<file path="src/rtl/pe_acc_requant_pkg.sv">
`default_nettype none
// ============================================================================
// Module      : pe_acc_requant_pkg
// Description : Widths, Q-format constants and types shared by the PE
//               accumulate/requantise stage.
// Revision    : 1.0 - initial release
// ============================================================================
package pe_acc_requant_pkg;

    localparam int A        = 8;
    localparam int B        = 8;
    localparam int O        = A + B + 2;
    localparam int IN_FRAC  = 8;
    localparam int OUT_W    = 8;
    localparam int OUT_FRAC = 4;
    localparam int MAX_PASS = 16;
    localparam int ACC_W    = O + $clog2(MAX_PASS);

    localparam logic [OUT_W-1:0] OUT_MAX = 8'h7F;
    localparam logic [OUT_W-1:0] OUT_MIN = 8'h80;

    typedef logic signed [O-1:0]     pe_sum_t;
    typedef logic signed [OUT_W-1:0] q44_t;
    typedef logic signed [ACC_W-1:0] acc_t;

    function automatic acc_t sext_sum(input pe_sum_t s);
        return {{(ACC_W - O){s[O-1]}}, s};
    endfunction

endpackage
`default_nettype wire

</file>
<file path="src/rtl/pe_acc_requant_if.sv">
`default_nettype none
// ============================================================================
// Module      : pe_acc_requant_if
// Description : PE-sum input stream and Q4.4 result stream of the
//               accumulate/requantise stage. Names are from the stage's view.
// Revision    : 1.0 - initial release
// ============================================================================
interface pe_acc_requant_if;
    import pe_acc_requant_pkg::*;

    logic    i_pe_valid;
    logic    o_pe_ready;
    pe_sum_t i_pe_sum;
    logic    i_pe_last;
    logic    o_out_valid;
    logic    i_out_ready;
    q44_t    o_out_data;
    logic    o_out_sat;

    modport master (
        output i_pe_valid, i_pe_sum, i_pe_last, i_out_ready,
        input  o_pe_ready, o_out_valid, o_out_data, o_out_sat
    );

    modport slave (
        input  i_pe_valid, i_pe_sum, i_pe_last, i_out_ready,
        output o_pe_ready, o_out_valid, o_out_data, o_out_sat
    );

endinterface
`default_nettype wire

</file>
<file path="src/rtl/fxp_round_sat.sv">
`default_nettype none
// ============================================================================
// Module      : fxp_round_sat
// Description : Combinational round-half-up right shift, optional ReLU and
//               signed saturation to a narrow fixed-point result.
// Revision    : 1.0 - initial release
// ============================================================================
module fxp_round_sat
    import pe_acc_requant_pkg::*;
#(
    parameter int IN_W  = ACC_W,
    parameter int SH    = IN_FRAC - OUT_FRAC,
    parameter int RES_W = OUT_W
) (
    input  wire logic signed [IN_W-1:0]  i_total,
    input  wire logic                    i_relu_en,
    output logic signed      [RES_W-1:0] o_data,
    output logic                         o_sat
);

    // One guard bit so the rounding constant can never wrap the top value.
    localparam int c_W = IN_W + 1;
    localparam logic signed [c_W-1:0] c_HALF = c_W'(2 ** (SH - 1));
    localparam logic signed [c_W-1:0] c_MAX  = c_W'(2 ** (RES_W - 1) - 1);
    localparam logic signed [c_W-1:0] c_MIN  = c_W'(-(2 ** (RES_W - 1)));

    logic signed [c_W-1:0] w_ext;
    logic signed [c_W-1:0] w_rnd;
    logic signed [c_W-1:0] w_shr;
    logic signed [c_W-1:0] w_relu;

    always_comb begin
        w_ext  = {i_total[IN_W-1], i_total};
        w_rnd  = w_ext + c_HALF;
        w_shr  = w_rnd >>> SH;
        // ReLU clamps before saturation, so a clamped value never reports sat.
        w_relu = (i_relu_en && w_shr[c_W-1]) ? '0 : w_shr;
        o_data = w_relu[RES_W-1:0];
        o_sat  = 1'b0;
        if (w_relu > c_MAX) begin
            o_data = c_MAX[RES_W-1:0];
            o_sat  = 1'b1;
        end else if (w_relu < c_MIN) begin
            o_data = c_MIN[RES_W-1:0];
            o_sat  = 1'b1;
        end
    end

endmodule
`default_nettype wire

</file>
<file path="src/rtl/pe_acc_requant.sv">
`default_nettype none
// ============================================================================
// Module      : pe_acc_requant
// Description : Accumulates PE dot-product beats per group and emits the
//               rounded, saturated Q4.4 result on a valid/ready output.
// Revision    : 1.0 - initial release
// ============================================================================
module pe_acc_requant
    import pe_acc_requant_pkg::*;
(
    input  wire logic       i_clk,
    input  wire logic       i_reset,
    input  wire logic       i_relu_en,
    output logic            o_acc_ovf,
    pe_acc_requant_if.slave bus
);

    // One spare bit lets the counter pass MAX_PASS-1 without wrapping to idle.
    localparam int                 c_CNT_W    = $clog2(MAX_PASS) + 1;
    localparam logic [c_CNT_W-1:0] c_LAST_CNT = c_CNT_W'(MAX_PASS - 1);
    localparam logic [c_CNT_W-1:0] c_CNT_MAX  = '1;

    acc_t               r_acc;
    logic [c_CNT_W-1:0] r_beat_cnt;
    logic               r_out_valid;
    q44_t               r_out_data;
    logic               r_out_sat;
    logic               r_acc_ovf;

    logic               w_pe_ready;
    logic               w_accept;
    logic               w_drain;
    acc_t               w_total;
    q44_t               w_q;
    logic               w_sat;

    // A blocked output stalls every beat, not just the closing one.
    assign w_pe_ready = !(r_out_valid && !bus.i_out_ready);
    assign w_accept   = bus.i_pe_valid && w_pe_ready;
    assign w_drain    = r_out_valid && bus.i_out_ready;
    assign w_total    = r_acc + sext_sum(bus.i_pe_sum);

    fxp_round_sat #(
        .IN_W  (ACC_W),
        .SH    (IN_FRAC - OUT_FRAC),
        .RES_W (OUT_W)
    ) u_round_sat (
        .i_total   (w_total),
        .i_relu_en (i_relu_en),
        .o_data    (w_q),
        .o_sat     (w_sat)
    );

    always_ff @(posedge i_clk) begin
        if (i_reset) begin
            r_acc       <= '0;
            r_beat_cnt  <= '0;
            r_out_valid <= 1'b0;
            r_out_data  <= '0;
            r_out_sat   <= 1'b0;
            r_acc_ovf   <= 1'b0;
        end else begin
            if (w_drain) begin
                r_out_valid <= 1'b0;
            end
            if (w_accept) begin
                if (bus.i_pe_last) begin
                    // Load overrides a same-cycle drain, keeping valid high.
                    r_out_valid <= 1'b1;
                    r_out_data  <= w_q;
                    r_out_sat   <= w_sat;
                    r_acc       <= '0;
                    r_beat_cnt  <= '0;
                end else begin
                    r_acc <= w_total;
                    if (r_beat_cnt != c_CNT_MAX) begin
                        r_beat_cnt <= r_beat_cnt + c_CNT_W'(1);
                    end
                    if (r_beat_cnt == c_LAST_CNT) begin
                        r_acc_ovf <= 1'b1;
                    end
                end
            end
        end
    end

    assign bus.o_pe_ready  = w_pe_ready;
    assign bus.o_out_valid = r_out_valid;
    assign bus.o_out_data  = r_out_data;
    assign bus.o_out_sat   = r_out_sat;
    assign o_acc_ovf       = r_acc_ovf;

endmodule
`default_nettype wire

</file>
<file path="src/flat_wrapper.sv">
// flat-port wrapper written by rule: the top's interface ports become plain ports
module pe_acc_requant_flat import pe_acc_requant_pkg::*;
  (i_clk, i_reset, i_relu_en, o_acc_ovf, bus_i_pe_valid, bus_i_pe_sum, bus_i_pe_last, bus_i_out_ready, bus_o_pe_ready, bus_o_out_valid, bus_o_out_data, bus_o_out_sat);
  pe_acc_requant_if bus_i ();
  input  wire logic i_clk;
  input  wire logic i_reset;
  input  wire logic i_relu_en;
  output logic o_acc_ovf;
  input wire logic [$bits(bus_i.i_pe_valid)-1:0] bus_i_pe_valid;
  input wire logic [$bits(bus_i.i_pe_sum)-1:0] bus_i_pe_sum;
  input wire logic [$bits(bus_i.i_pe_last)-1:0] bus_i_pe_last;
  input wire logic [$bits(bus_i.i_out_ready)-1:0] bus_i_out_ready;
  output wire logic [$bits(bus_i.o_pe_ready)-1:0] bus_o_pe_ready;
  output wire logic [$bits(bus_i.o_out_valid)-1:0] bus_o_out_valid;
  output wire logic [$bits(bus_i.o_out_data)-1:0] bus_o_out_data;
  output wire logic [$bits(bus_i.o_out_sat)-1:0] bus_o_out_sat;
  assign bus_i.i_pe_valid = bus_i_pe_valid;
  assign bus_i.i_pe_sum = bus_i_pe_sum;
  assign bus_i.i_pe_last = bus_i_pe_last;
  assign bus_i.i_out_ready = bus_i_out_ready;
  assign bus_o_pe_ready = bus_i.o_pe_ready;
  assign bus_o_out_valid = bus_i.o_out_valid;
  assign bus_o_out_data = bus_i.o_out_data;
  assign bus_o_out_sat = bus_i.o_out_sat;
  pe_acc_requant u_core (.i_clk(i_clk), .i_reset(i_reset), .i_relu_en(i_relu_en), .o_acc_ovf(o_acc_ovf), .bus(bus_i));
endmodule
</file>
<file path="config.mk">
export PLATFORM = ihp-sg13g2
export DESIGN_NAME = pe_acc_requant_flat
export DESIGN_NICKNAME = d
export VERILOG_FILES = /design/src/rtl/pe_acc_requant_pkg.sv /design/src/rtl/pe_acc_requant_if.sv /design/src/rtl/fxp_round_sat.sv /design/src/rtl/pe_acc_requant.sv /design/src/flat_wrapper.sv
export SDC_FILE = /design/constraint.sdc
export NUM_CORES = 1
export LEC_CHECK = 0
export BUFFER_PORTS_ARGS = -buffer_cell sg13g2_buf_2
export CAP_MARGIN = 30
export CORE_ASPECT_RATIO = 1.5
export CORE_UTILIZATION = 31
export DETAILED_ROUTE_END_ITERATION = 10
export GPL_TIMING_DRIVEN = 0
export PLACE_DENSITY = 0.57
export REMOVE_ABC_BUFFERS = 1
export SETUP_SLACK_MARGIN = 0.2
export SLEW_MARGIN = 10
export SYNTH_ARGS = -nofsm -noshare
export SYNTH_HDL_FRONTEND = slang
export SYNTH_SLANG_ARGS = --single-unit
</file>
<file path="constraint.sdc">
create_clock -name i_clk -period 2 [get_ports i_clk]
set_clock_uncertainty 0.15 [all_clocks]
set_input_delay 0 -clock i_clk [delete_from_list [all_inputs] [get_ports i_clk]]
set_output_delay 0 -clock i_clk [all_outputs]
set_load 0.01 [all_outputs]
</file>
# After elaboration in Yosys (flattened, before gate mapping)
# Index checks and enable logic that the tools add are counted.
[word_totals]
ff_bits = 38
latch_bits = 0
ramBits = 0
romBits = 0
inputBits = 24
word_cells = 35
n_memories = 0
[classes]
add_sub_neg = 3
n_mul = 0
div = 0
n_lt_le_gt_ge = 2
n_eq_ne = 2
n_shift = 0
mux = 11
bitwise_logic = 1
reduce_logical = 10
[op_table]
columns = ["operator", "n"]
rows = [
  ["adder 22 x 5 -> 23 bit, second input constant", 1],
  ["> comparator 23 x 8 -> 1 bit, second input constant", 1],
  ["less-than comparator 23 x 8 -> 1 bit, second input constant", 1],
  ["2-to-1 mux 23 bit", 1],
  ["adder 22 x 18 -> 22 bit", 1],
  ["2-to-1 mux 22 bit", 1],
  ["2-to-1 mux 8 bit", 2],
  ["2-to-1 mux 5 bit", 2],
  ["adder 5 x 1 -> 5 bit, second input constant", 1],
  ["equality test 5 x 4 -> 1 bit, second input constant", 1],
  ["2-to-1 mux 1 bit", 5],
  ["!= test 5 bit, second input constant", 1],
  ["logical AND 1 bit", 4],
  ["AND reduction 2 bit", 2],
  ["AND reduction 3 bit", 1],
  ["logical NOT 1 bit", 2],
  ["nonzero test 2 bit", 1],
  ["inverter 1 bit", 1],
]

# Logic depth before layout (Yosys ltp)
# Gate-level depths: netlist of the first run.
[logic_depth]
depth_word = 7
depth_mapped = 14

# Hierarchy
# Synthesis of the first run repeated with hierarchy kept, for this count alone.
[unflattened]
cells_unflattened = 393
area_unflattened_um2 = 5386.3
[modules_own_cells]
columns = ["module", "n_inst", "cells_per_inst", "area_per_inst_um2", "seq_area_each_um2"]
rows = [
  ["pe_acc_requant", 1, 347, 4912.8, 1861.6],
  ["fxp_round_sat", 1, 46, 473.6, 0.0],
]

# Least setup slack after synthesis of the first run
# OpenSTA, ideal clock, no wires.
[synth_path]
path_kind = "reg2reg"
start = "register u_core.r_acc[1]"
end = "register u_core.r_out_data[5], in the netlist u_core.bus.o_out_data[5]"
arrival_ns = 1.841
slack_ns = -0.129
path_stages_with_launch = 13
period_less_slack_ns = 2.129
path_cell_list = "dfrbpq_1 a22oi_1 o21ai_1 buf_4 a21oi_2 a221oi_1 a21o_2 nand4_1 a221oi_1 a21oi_2 nor3_2 a22oi_1 a221oi_1"
[synth_via]
elab_chain_cells = 7
[synth_lines]
columns = ["element", "line_no", "rtl"]
rows = [
  ["start, declared", "pe_acc_requant.sv:23", "acc_t r_acc;"],
  ["start signal, assigned", "pe_acc_requant.sv:75", "r_acc <= w_total;"],
  ["adder 22 x 18 -> 22 bit *", "pe_acc_requant.sv:41", "assign w_total = r_acc + sext_sum(bus.i_pe_sum);"],
  ["adder 22 x 5 -> 23 bit *", "fxp_round_sat.sv:34", "w_rnd = w_ext + c_HALF;"],
  ["logical AND 1 bit", "fxp_round_sat.sv:37", "w_relu = (i_relu_en && w_shr[c_W-1]) ? '0 : w_shr;"],
  ["2-to-1 mux 23 bit *", "fxp_round_sat.sv:37", ""],
  ["less-than comparator 23 x 8 -> 1 bit", "fxp_round_sat.sv:43", "end else if (w_relu < c_MIN) begin"],
  ["2-to-1 mux 8 bit", "fxp_round_sat.sv:43", ""],
  ["2-to-1 mux 8 bit *", "fxp_round_sat.sv:40", "if (w_relu > c_MAX) begin"],
  ["end signal, assigned", "pe_acc_requant.sv:70", "r_out_data <= w_q;"],
  ["end, declared", "pe_acc_requant.sv:26", "q44_t r_out_data;"],
]
# Mark *: on every way between the ends. The rest lies on a longest branch, timed or not.
# A chain may end at the register's enable or synchronous reset.

# Final worst setup path of the first run
[layout_path]
start = "register u_core.r_acc[1]"
end = "register u_core.r_acc[2]"
[layout_via]
elab_chain_cells = 2
[layout_lines]
columns = ["element", "line_no", "rtl"]
rows = [
  ["adder 22 x 18 -> 22 bit", "pe_acc_requant.sv:41", ""],
  ["2-to-1 mux 22 bit", "pe_acc_requant.sv:67", "if (bus.i_pe_last) begin"],
]
# Every way passes these cells.

==> key figures, run 1 <==
Setup path
  • Reg2Reg Capture Point: u_core.r_acc[2]
  • WP depth: 29
  • Crit. Startpoint: u_core.r_acc[1]
  • Worst path max stage delay: 0.19 ns
  • Critical Path End Type: register
  • R2r startpoint: u_core.r_acc[1]
  • WP data required: 1.89 ns
  • Worst path most repeated cell: buf_1
  • FF-to-FF setup slack: -0.59 ns
  • CP arrival: 2.49 ns
  • Critical path endpoint: u_core.r_acc[2]
  • CP max FO: 3
  • Crit path buf inv count: 23
  • Crit-path leading delay family: buffers and inverters
  • Setup CP Type: reg -> reg
  • Crit path launch type: register
  • Worst Reg-to-Reg Cells: 29
  • Slowest-stage cell, CP: dfrbpq_2

Drt
  • Wire length on Metal2: 9.14 mm
  • # DRC: 0
  • Post-DR wirelength/cell: 23.8 um
  • Via count: 4166
  • TritonRoute pass-1 iters: 4
  • Metal4 wire length: 1.76 mm
  • Routed vias/inst: 6.03
  • Initial drt markers: 318
  • Detail Route Antenna Nets: 0
  • Detailed-routed wire length on Metal3: 5.54 mm
  • Drt total wl: 16.5 mm

Synth
  • Post-Syn Instances: 488
  • Syn Std Cell Area: 0.00616 mm2
  • Top FF cell, synth: dfrbpq_1
  • Post-synthesis average cell area: 12.6 um2
  • Unique cell type count in the Yosys netlist: 36
  • YS warnings: 1
  • FF+latch count, synth: 38
  • Post-synthesis sequential area ratio: 30.2%

Power and ir drop
  • Maximum VDD drop: 2.36 mV
  • Pwr dens: 271 mW/mm2
  • Static leakage: 742 nW

Final layout
  • Synth-to-layout area growth: 31.1%
  • Share of post-route cells with drive strength above 1: 14.9%
  • Antenna diode count: 0
  • Multi-input logic area: 0.00394 mm2
  • Layout Nets: 715
  • Fill cell count: 1284
  • Most common cell after layout, fill and taps aside: buf_1
  • Sequential cell area: 0.00187 mm2
  • Design area: 0.00808 mm2
  • Most frequent cells in the layout: buf_1, nor2_1, buf_2

Global route
  • Initial antenna violation count: 0
  • Vias in the first global route: 3848
  • First-pass GRT wire length: 25.0 mm
  • Pin count of the biggest net entering global routing: 9
  • Total GRT Usage: 7.10%
  • Grt ovf: 0

Die
  • Die area: 0.0312 mm2
  • Starting Density: 31.6%
  • # Taps: 0
  • # IOs: 36
  • Die width: 150 um
  • Core Area: 0.0195 mm2
  • Row cnt: 45
  • Die extent in y: 208 um

Placed design
  • Placed inst area: 0.00664 mm2
  • DP Worst Slack: -0.810 ns
  • Placed wire-length estimate: 11.4 mm
  • Port Buf Inserts: 35
  • Placer Congestion: 0.445

Timing
  • TNS Setup: -6.71 ns
  • Final Max Tran Viols: 0
  • Slew HR: 88.7%
  • RSZ-0062 raised after global routing: true
  • Fin. Hold Viols: 0
  • Slew @ Worst Pin: 0.284 ns
  • Max-fanout violation count: 0
  • Fin crit share: 130%
  • Final worst path period need: 2.59 ns
  • Final setup viols: 16
  • Setup ws final: -0.591 ns
  • Fmax: 386 MHz

Clock tree
  • Worst-Skew Late Latency: 0.17 ns
  • Clk sinks: 38
  • Clk buf depth: 2
  • CTS buffer count: 9
  • Number of H-tree levels: 3
  • Worst-path clk slew: 0.03 ns
  • Clock tree from TritonCTS: done
  • Root Driver: buf_8

Run status
  • Failing checks: negative setup slack
  • Outcome: finished with violations

Flow run
  • Max_cap viols: 0

Min path
  • Hold Path Class: in -> reg
[worst register-to-register path: cells and delay by family (launching register included)]
kind	cells	stage delay (ns)
buffers and inverters	23	1.63
XOR/XNOR	1	0.12
AO/OA/AOI/OAI	3	0.27
flip-flops	1	0.19
AND/OR/NAND/NOR	2	0.10
[kinds of logic after synthesis]
kind of cell,Yosys count,share of synthesized area (%)
compound gates,134,22.5
xor+xnor,39,9.19
buf+inv,62,7.04
other cells,1,0.118
simple gates,210,29.7
mux,4,1.21
flops,38,30.2
[cell usage after synthesis (all sizes together), types with 11 or more instances]
cell type | n | area (um2)
nand2 | 34 | 250
a221oi | 14 | 203
and2 | 16 | 147
dfrbpq | 38 | 1860
a21o | 11 | 142
o21ai | 49 | 445
a22oi | 25 | 271
nand3 | 12 | 109
nor3 | 12 | 116
buf | 36 | 292
nor2 | 80 | 581
xnor2 | 27 | 392
xor2 | 12 | 174
inv | 26 | 142
a21oi | 35 | 328
[worst min path at each step]
stage                                   endpoint  depth (start not counted)  slack (ns)             start
after detailed placement               o_acc_ovf                          1        0.09  u_core.o_acc_ovf
after global placement            bus_o_pe_ready                          3        0.09   bus_i_out_ready
after floorplan           u_core.bus.o_out_valid                          1        -0.1           i_reset
after global routing            u_core.r_acc[16]                          5        0.08  bus_i_pe_sum[16]
final                           u_core.r_acc[16]                          5        0.06  bus_i_pe_sum[16]
after CTS                        u_core.r_acc[1]                          5        0.01   bus_i_pe_sum[0]
[timing repair]
| item | 4_1_cts | 5_1_grt |
|---|---|---|
| pin swaps | 41 | 27 |
| setup buffers | 95 | 26 |
| setup endpoints to repair | 24 | 29 |
| resized for setup | 17 | 22 |
| hold buffers | 10 | 0 |
| hold endpoints to repair | 11 | 0 |
[flip-flops by register name, indices dropped and copies added, names as in the netlist]
| name | cells |
|---|---|
| u_core.r_acc | 22 |
| u_core.bus.o_out_sat | 1 |
| u_core.bus.o_out_data | 8 |
| u_core.r_beat_cnt | 5 |
| u_core.o_acc_ovf | 1 |
| u_core.bus.o_out_valid | 1 |
[metrics by stage]
stage / power [W] / std cells / hold WS (ns) / utilization [%]
after floorplan: 0.00137 / 489 / -0.0973 / -
after global placement: 0.00149 / 524 / 0.0902 / 33.1
after detailed placement: 0.00151 / 549 / 0.0934 / 34.0
after CTS: 0.00216 / 665 / 0.0123 / 40.0
after global routing: 0.00229 / 691 / 0.0819 / 41.4
final: 0.00219 / 691 / 0.0572 / 41.4
[area by class of cell]
class,instances,share of cell area (%)
clock buffer,9,2.63
clock inverter,2,0.135
inverter,26,1.75
multi-input combinational,387,48.8
sequential,38,23.2
tie,38,3.41
timing repair buffer,191,20.2
[routing by layer]
metal / share of wire, % / global-route usage (%)
Metal5: 0.12 / 0
Metal2: 55 / 19.7
Metal4: 11 / 1.75
Metal3: 34 / 8.38
[power by group]
group / switching [W] / internal (W) / total [W]
clock: 0.000221 / 0.000333 / 0.000555
sequential: 0.0000245 / 0.00108 / 0.00111
combinational: 0.000297 / 0.000233 / 0.000531
(Power assumes the default switching activity.)
==> run 2, diff against run 1 <==
- CORE_MARGIN: not set -> 25
- HOLD_SLACK_MARGIN: not set -> 0.05
- PLACE_DENSITY: 0.57 -> 0.48
==> run 2 against run 1 <==
  * The flow still finishes with violations (negative setup slack)
  * Cell count is 5.1% lower
  * Die area up 18%
  * Sequential share of layout area up 0.53 points
  * Via count is 5.9% lower
  * Global-route usage fell by 1.1 points
  * Critical path type unchanged
  * Largest cell class unchanged
  * Largest power group unchanged
  * Highest routed layer is now Metal4
==> key figures, run 2 (synthesis results as in run 1) <==
Timing
  • RSZ-0062 raised after global routing: true
  • Fmax: 381 MHz (-1.4%)
  • Setup ws final: -0.627 ns (-0.0361 ns)
  • Max-fanout violation count: 0 (unchanged)
  • Final Max Tran Viols: 0 (unchanged)
  • Fin. Hold Viols: 0 (unchanged)
  • Fin crit share: 131% (+1.8 points)
  • Slew @ Worst Pin: 0.310 ns (+0.0259 ns)
  • Final setup viols: 16 (unchanged)
  • Slew HR: 87.6% (-1.0 points)
  • Hold_ws: 0.0910 ns (+0.0339 ns)
  • Final worst path period need: 2.63 ns (+0.0361 ns)

Clock tree
  • Clock tree from TritonCTS: done
  • Clk sinks: 38 (unchanged)
  • Worst-path clk slew: 0.03 ns (about the same)
  • Number of H-tree levels: 3 (unchanged)
  • Worst-Skew Late Latency: 0.18 ns (about the same)
  • CTS buffer count: 9 (unchanged)
  • Root Driver: buf_8
  • Clk buf depth: 2 (unchanged)

Final layout
  • Biggest register: u_core.r_acc
  • Fill cell count: 1319 (+2.7%)
  • Multi-input logic area: 0.00395 mm2 (+0.23%)
  • Synth-to-layout area growth: 28.0%
  • Antenna diode count: 0 (unchanged)
  • Max reg flops: 22 (unchanged)
  • Layout Nets: 680 (-4.9%)
  • Most common cell after layout, fill and taps aside: buf_1
  • Sequential cell area: 0.00187 mm2 (about the same)
  • Most frequent cells in the layout: buf_1, nor2_1, buf_2
  • Share of post-route cells with drive strength above 1: 16.0% (+1.1 points)
  • Post-route insts no fill: 656 (-5.1%)

Drt
  • Initial drt markers: 258 (-19%)
  • # DRC: 0 (unchanged)
  • TritonRoute pass-1 iters: 4 (unchanged)
  • Detail Route Antenna Nets: 0 (unchanged)
  • Post-DR wirelength/cell: 24.6 um (+3.4%)
  • Via count: 3922 (-5.9%)
  • Drt total wl: 16.2 mm (-1.8%)
  • Routed vias/inst: 5.98 (-0.83%)

Setup path
  • Setup CP Type: reg -> reg
  • Crit-path leading delay family: buffers and inverters
  • CP max FO: 3 (unchanged)
  • Critical Path End Type: register
  • CP arrival: 2.52 ns (+0.03 ns)
  • Crit path buf inv count: 24 (+4.3%)
  • Slowest-stage cell, CP: dfrbpq_2
  • Crit path launch type: register
  • Worst path most repeated cell: buf_1
  • Worst path max stage delay: 0.19 ns (about the same)
  • WP data required: 1.90 ns (about the same)

Die
  • Die area: 0.0368 mm2 (+18%)
  • Die width: 165 um (+10%)
  • # Taps: 0 (unchanged)
  • Row cnt: 45 (unchanged)
  • Starting Density: 31.7% (+0.13 points)
  • Die extent in y: 223 um (+7.2%)
  • # IOs: 36 (unchanged)
  • Core Area: 0.0194 mm2 (-0.42%)

Power and ir drop
  • Total power: 0.00217 W (-0.88%)
  • Maximum VDD drop: 3.88 mV (+64%)
  • Static leakage: 744 nW (+0.23%)
  • Pwr dens: 275 mW/mm2 (+1.5%)

Flow run
  • Max_cap viols: 0 (unchanged)

Run status
  • Failing checks: negative setup slack
  • Outcome: finished with violations

Global route
  • Vias in the first global route: 3798 (-1.3%)
  • Pin count of the biggest net entering global routing: 9 (unchanged)
  • Metal3 usage: 7.63% (-0.76 points)
  • Initial antenna violation count: 0 (unchanged)
  • Top Usage Layer GRT: Metal2
  • First-pass GRT wire length: 24.8 mm (-1.0%)
  • Metal2 usage: 17.1% (-2.6 points)
  • Grt ovf: 0 (unchanged)
  • Routing usage on Metal4: 0.544% (-1.2 points)
  • Total GRT Usage: 6.04% (-1.1 points)

Placed design
  • Placer Congestion: 0.476 (+6.8%)
  • Port Buf Inserts: 35 (unchanged)
  • DP Worst Slack: -0.891 ns (-0.0811 ns)
  • Post-Place Cells: 550 (+0.18%)
  • Placed wire-length estimate: 12.0 mm (+5.5%)

Min path
  • Hold Path Class: in -> out
## run 2: changes by cell type in the layout (fill, tap and decap cells not counted), sizes merged
| cell | before | now |
|---|---|---|
| dlygate4sd3 | 10 | 11 |
| buf | 190 | 154 |
## run 2: final cells by class
class | instances | area share, %
clock inverters | 2 | 0.138
clock buffers | 9 | 2.69
inverters | 26 | 1.79
repair buffers | 156 | 18.2
multi-input cells | 387 | 50.0
tie cells | 38 | 3.50
flip-flops and latches | 38 | 23.7
## run 2: worst paths after layout
kind | startpoint | end | slack (ns) | depth (start not counted)
min reg2reg | u_core.o_acc_ovf | u_core.o_acc_ovf | 0.13 | 2
max | u_core.r_acc[1] | u_core.r_acc[2] | -0.63 | 29
min | bus_i_out_ready | bus_o_pe_ready | 0.09 | 3
max reg2reg | u_core.r_acc[1] | u_core.r_acc[2] | -0.63 | 29
## run 2: tightest hold or removal path, stage by stage
cell	delay, ns
buf_2	0.05
nand2b_1	0.09
buf_2	0.10
## run 2: timing repair
| item | in CTS | in global routing |
|---|---|---|
| setup buffers | 67 | 17 |
| endpoints found under the hold margin | 16 | 0 |
| endpoints found under the setup margin | 25 | 29 |
| hold buffers | 11 | 0 |
| gates resized for setup | 16 | 32 |
| pin swaps | 28 | 27 |
## run 2: layer usage
metal | vias to the layer above | routed length (um)
Metal3 | 156 | 5840
Metal2 | 1743 | 9150
Metal5 | - | 0
Metal4 | 0 | 1170
Metal1 | 2023 | -
## run 2: stage by stage
stage          setup TNS [ns]  instance area (um2)  util [%]
4_1_cts                 -3.56                 7620      39.2
3_5_place_dp            -8.76                 6640      34.2
3_3_place_gp            -8.08                 6460      33.2
6_report                -5.85                 7890      40.6
2_1_floorplan           -1.79                 6140         -
5_1_grt                 -8.98                 7890      40.6
## run 2: power by group
part	internal, W	total [W]	switching [W]
logic	0.000215	0.000494	0.000279
registers	0.00108	0.00111	0.0000241
clock network	0.000334	0.000573	0.000239
==> run 3, diff against run 2 <==
- PLACE_DENSITY: 0.48 -> not set
- PLACE_DENSITY_LB_ADDON: not set -> 0.1
==> run 3 against run 2 <==
  * The flow still finishes with violations (negative setup slack)
  * Design area decreased by 2.0%
  * Core utilization down 0.83 points
  * First-iteration DRC count shrank 7.8%
  * Non-clock buffer count fell by 19
  * Via count decreased by 2.6%
  * Sequential power about the same
  * Maximum frequency increased by 11%
  * Setup slack better by 0.26 ns
  * Hold slack worse by 0.0020 ns
  * Register-to-register slack gained 0.26 ns
  * Largest power group unchanged
==> key figures, run 3 (synthesis results as in run 1) <==
Timing
  • Hold_ws: 0.0890 ns (-0.00200 ns)
  • Setup ws final: -0.371 ns (+0.256 ns)
  • Final Max Tran Viols: 0 (unchanged)
  • Max-fanout violation count: 0 (unchanged)
  • Fin crit share: 119% (-13 points)
  • Slew HR: 87.2% (-0.40 points)
  • Final setup viols: 10 (-6)
  • Final worst path period need: 2.37 ns (-0.256 ns)
  • RSZ-0062 raised after global routing: true
  • Fin. Hold Viols: 0 (unchanged)
  • Slew @ Worst Pin: 0.320 ns (+0.0101 ns)
  • Fmax: 422 MHz (+11%)

Die
  • # Taps: 0 (unchanged)
  • Core Area: 0.0194 mm2 (unchanged)
  • Starting Density: 31.7% (unchanged)
  • Die extent in y: 223 um (unchanged)
  • Die width: 165 um (unchanged)
  • Die area: 0.0368 mm2 (unchanged)
  • Row cnt: 45 (unchanged)
  • # IOs: 36 (unchanged)

Power and ir drop
  • Combinational share of power: 22.5% (-0.2 points)
  • Static leakage: 748 nW (+0.56%)
  • Net Sw Frac: 25.0% (about the same)
  • Pwr dens: 280 mW/mm2 (+1.6%)
  • Seq pwr share: 51.2% (+0.3 points)
  • Internal cell power: 0.00162 W (-0.49%)
  • Clock Power Share: 26.4% (about the same)
  • Maximum VDD drop: 7.85 mV (+100%)
  • Switch Pwr: 0.000540 W (-0.49%)

Final layout
  • Most common cell after layout, fill and taps aside: nor2_1
  • Post-route insts no fill: 637 (-2.9%)
  • Share of post-route cells with drive strength above 1: 15.9% (-0.15 points)
  • Layout Nets: 661 (-2.8%)
  • Antenna diode count: 0 (unchanged)
  • Max reg flops: 22 (unchanged)
  • Synth-to-layout area growth: 25.4%
  • Most frequent cells in the layout: nor2_1, buf_1, buf_2
  • Biggest register: u_core.r_acc

Min path
  • Hold Path Class: in -> reg
  • HP Start: bus_i_pe_sum[1]

Setup path
  • Critical Path End Type: register
  • R2r startpoint: u_core.r_acc[1]
  • Crit. Startpoint: u_core.r_acc[1]
  • CP arrival: 2.27 ns (-0.25 ns)
  • CP max FO: 6 (+3)
  • WP data required: 1.90 ns (about the same)
  • Setup CP Type: reg -> reg
  • Crit path launch type: register

Clock tree
  • Worst-Skew Late Latency: 0.18 ns (about the same)
  • Worst-path clk slew: 0.03 ns (about the same)
  • Clk sinks: 38 (unchanged)
  • Clock tree from TritonCTS: done
  • Root Driver: buf_8
  • Clk buf depth: 2 (unchanged)
  • Number of H-tree levels: 3 (unchanged)
  • CTS buffer count: 9 (unchanged)

Drt
  • Initial drt markers: 238 (-7.8%)
  • Routed vias/inst: 6.00 (+0.28%)
  • TritonRoute pass-1 iters: 4 (unchanged)
  • Drt total wl: 16.0 mm (-0.88%)
  • Via count: 3819 (-2.6%)
  • # DRC: 0 (unchanged)
  • Post-DR wirelength/cell: 25.1 um (+2.1%)
  • Detail Route Antenna Nets: 0 (unchanged)

Global route
  • Pin count of the biggest net entering global routing: 9 (unchanged)
  • Initial antenna violation count: 0 (unchanged)
  • First-pass GRT wire length: 24.4 mm (-1.5%)
  • Vias in the first global route: 3724 (-1.9%)
  • Total GRT Usage: 5.96% (-0.082 points)
  • Grt ovf: 0 (unchanged)

Placed design
  • Placed wire-length estimate: 12.0 mm (+0.34%)
  • DP Worst Slack: -0.894 ns (-0.00256 ns)
  • Placer Congestion: 0.478 (+0.55%)
  • Post-Place Cells: 550 (unchanged)
  • Port Buf Inserts: 35 (unchanged)

Run status
  • Outcome: finished with violations
  • Failing checks: negative setup slack

Flow run
  • Max_cap viols: 0 (unchanged)
## run 3: final timing paths
path	endpoint	slack, ns	cells past startpoint
setup / recovery	u_core.bus.o_out_data[1]	-0.37	15
hold / removal	u_core.r_acc[2]	0.09	6
setup reg to reg	u_core.bus.o_out_data[1]	-0.37	15
hold reg to reg	u_core.o_acc_ovf	0.13	2
## run 3: layer usage
metal | global-route usage [%] | vias to the layer above | wire [um]
Metal2 | 16.1 | 1739 | 8960
Metal1 | - | 1979 | -
Metal5 | 0 | - | 0
Metal3 | 8.32 | 101 | 6140
Metal4 | 0.309 | 0 | 912
## run 3: what timing repair did
action                                 in CTS  in global routing
setup endpoints to repair                  24                 25
resized for setup                          16                 23
setup buffers                              41                 23
pin swaps                                  34                 31
endpoints found under the hold margin      13                  0
hold buffers                               12                  0
## run 3: critical path, stage by stage, from the launching register on
cell and delay [ns]:
dfrbpq_2 0.20, a22oi_1 0.10, o21ai_1 0.11, buf_2 0.14
buf_2 0.10, a221oi_1 0.07, or3_1 0.21, a21o_2 0.18
nand2_2 0.04, xnor2_1 0.11, nand4_1 0.23, nor4_2 0.27
buf_1 0.12, buf_2 0.08, nand4_1 0.09, o21ai_1 0.05
## run 3: area by class of cell
class                           instances  area [um2]
Tie cell                               38         276
Inverter                               26         142
Multi-Input combinational cell        387        3970
Timing Repair Buffer                  137        1250
Clock buffer                            9         212
Fill cell                            1341       11700
Clock inverter                          2        10.9
Sequential cell                        38        1870
## run 3: power by group through the flow
stage	registers (W)	clock network, W	logic (W)
2_1_floorplan	0.00111	0	0.000251
3_3_place_gp	0.00112	0	0.000379
3_5_place_dp	0.00111	0	0.000400
4_1_cts	0.00111	0.000590	0.000456
5_1_grt	0.00111	0.000624	0.000543
6_report	0.00111	0.000570	0.000486
## run 3: metrics by stage
| step | total power [W] | util [%] | setup TNS, ns | instance area, um2 |
|---|---|---|---|---|
| after floorplan | 0.00137 | - | -1.79 | 6140 |
| after global placement | 0.00150 | 33.2 | -8.18 | 6460 |
| after detailed placement | 0.00151 | 34.2 | -8.55 | 6640 |
| after CTS | 0.00215 | 38.5 | -2.77 | 7480 |
| after global routing | 0.00228 | 39.8 | -5.35 | 7730 |
| final | 0.00216 | 39.8 | -3.21 | 7730 |
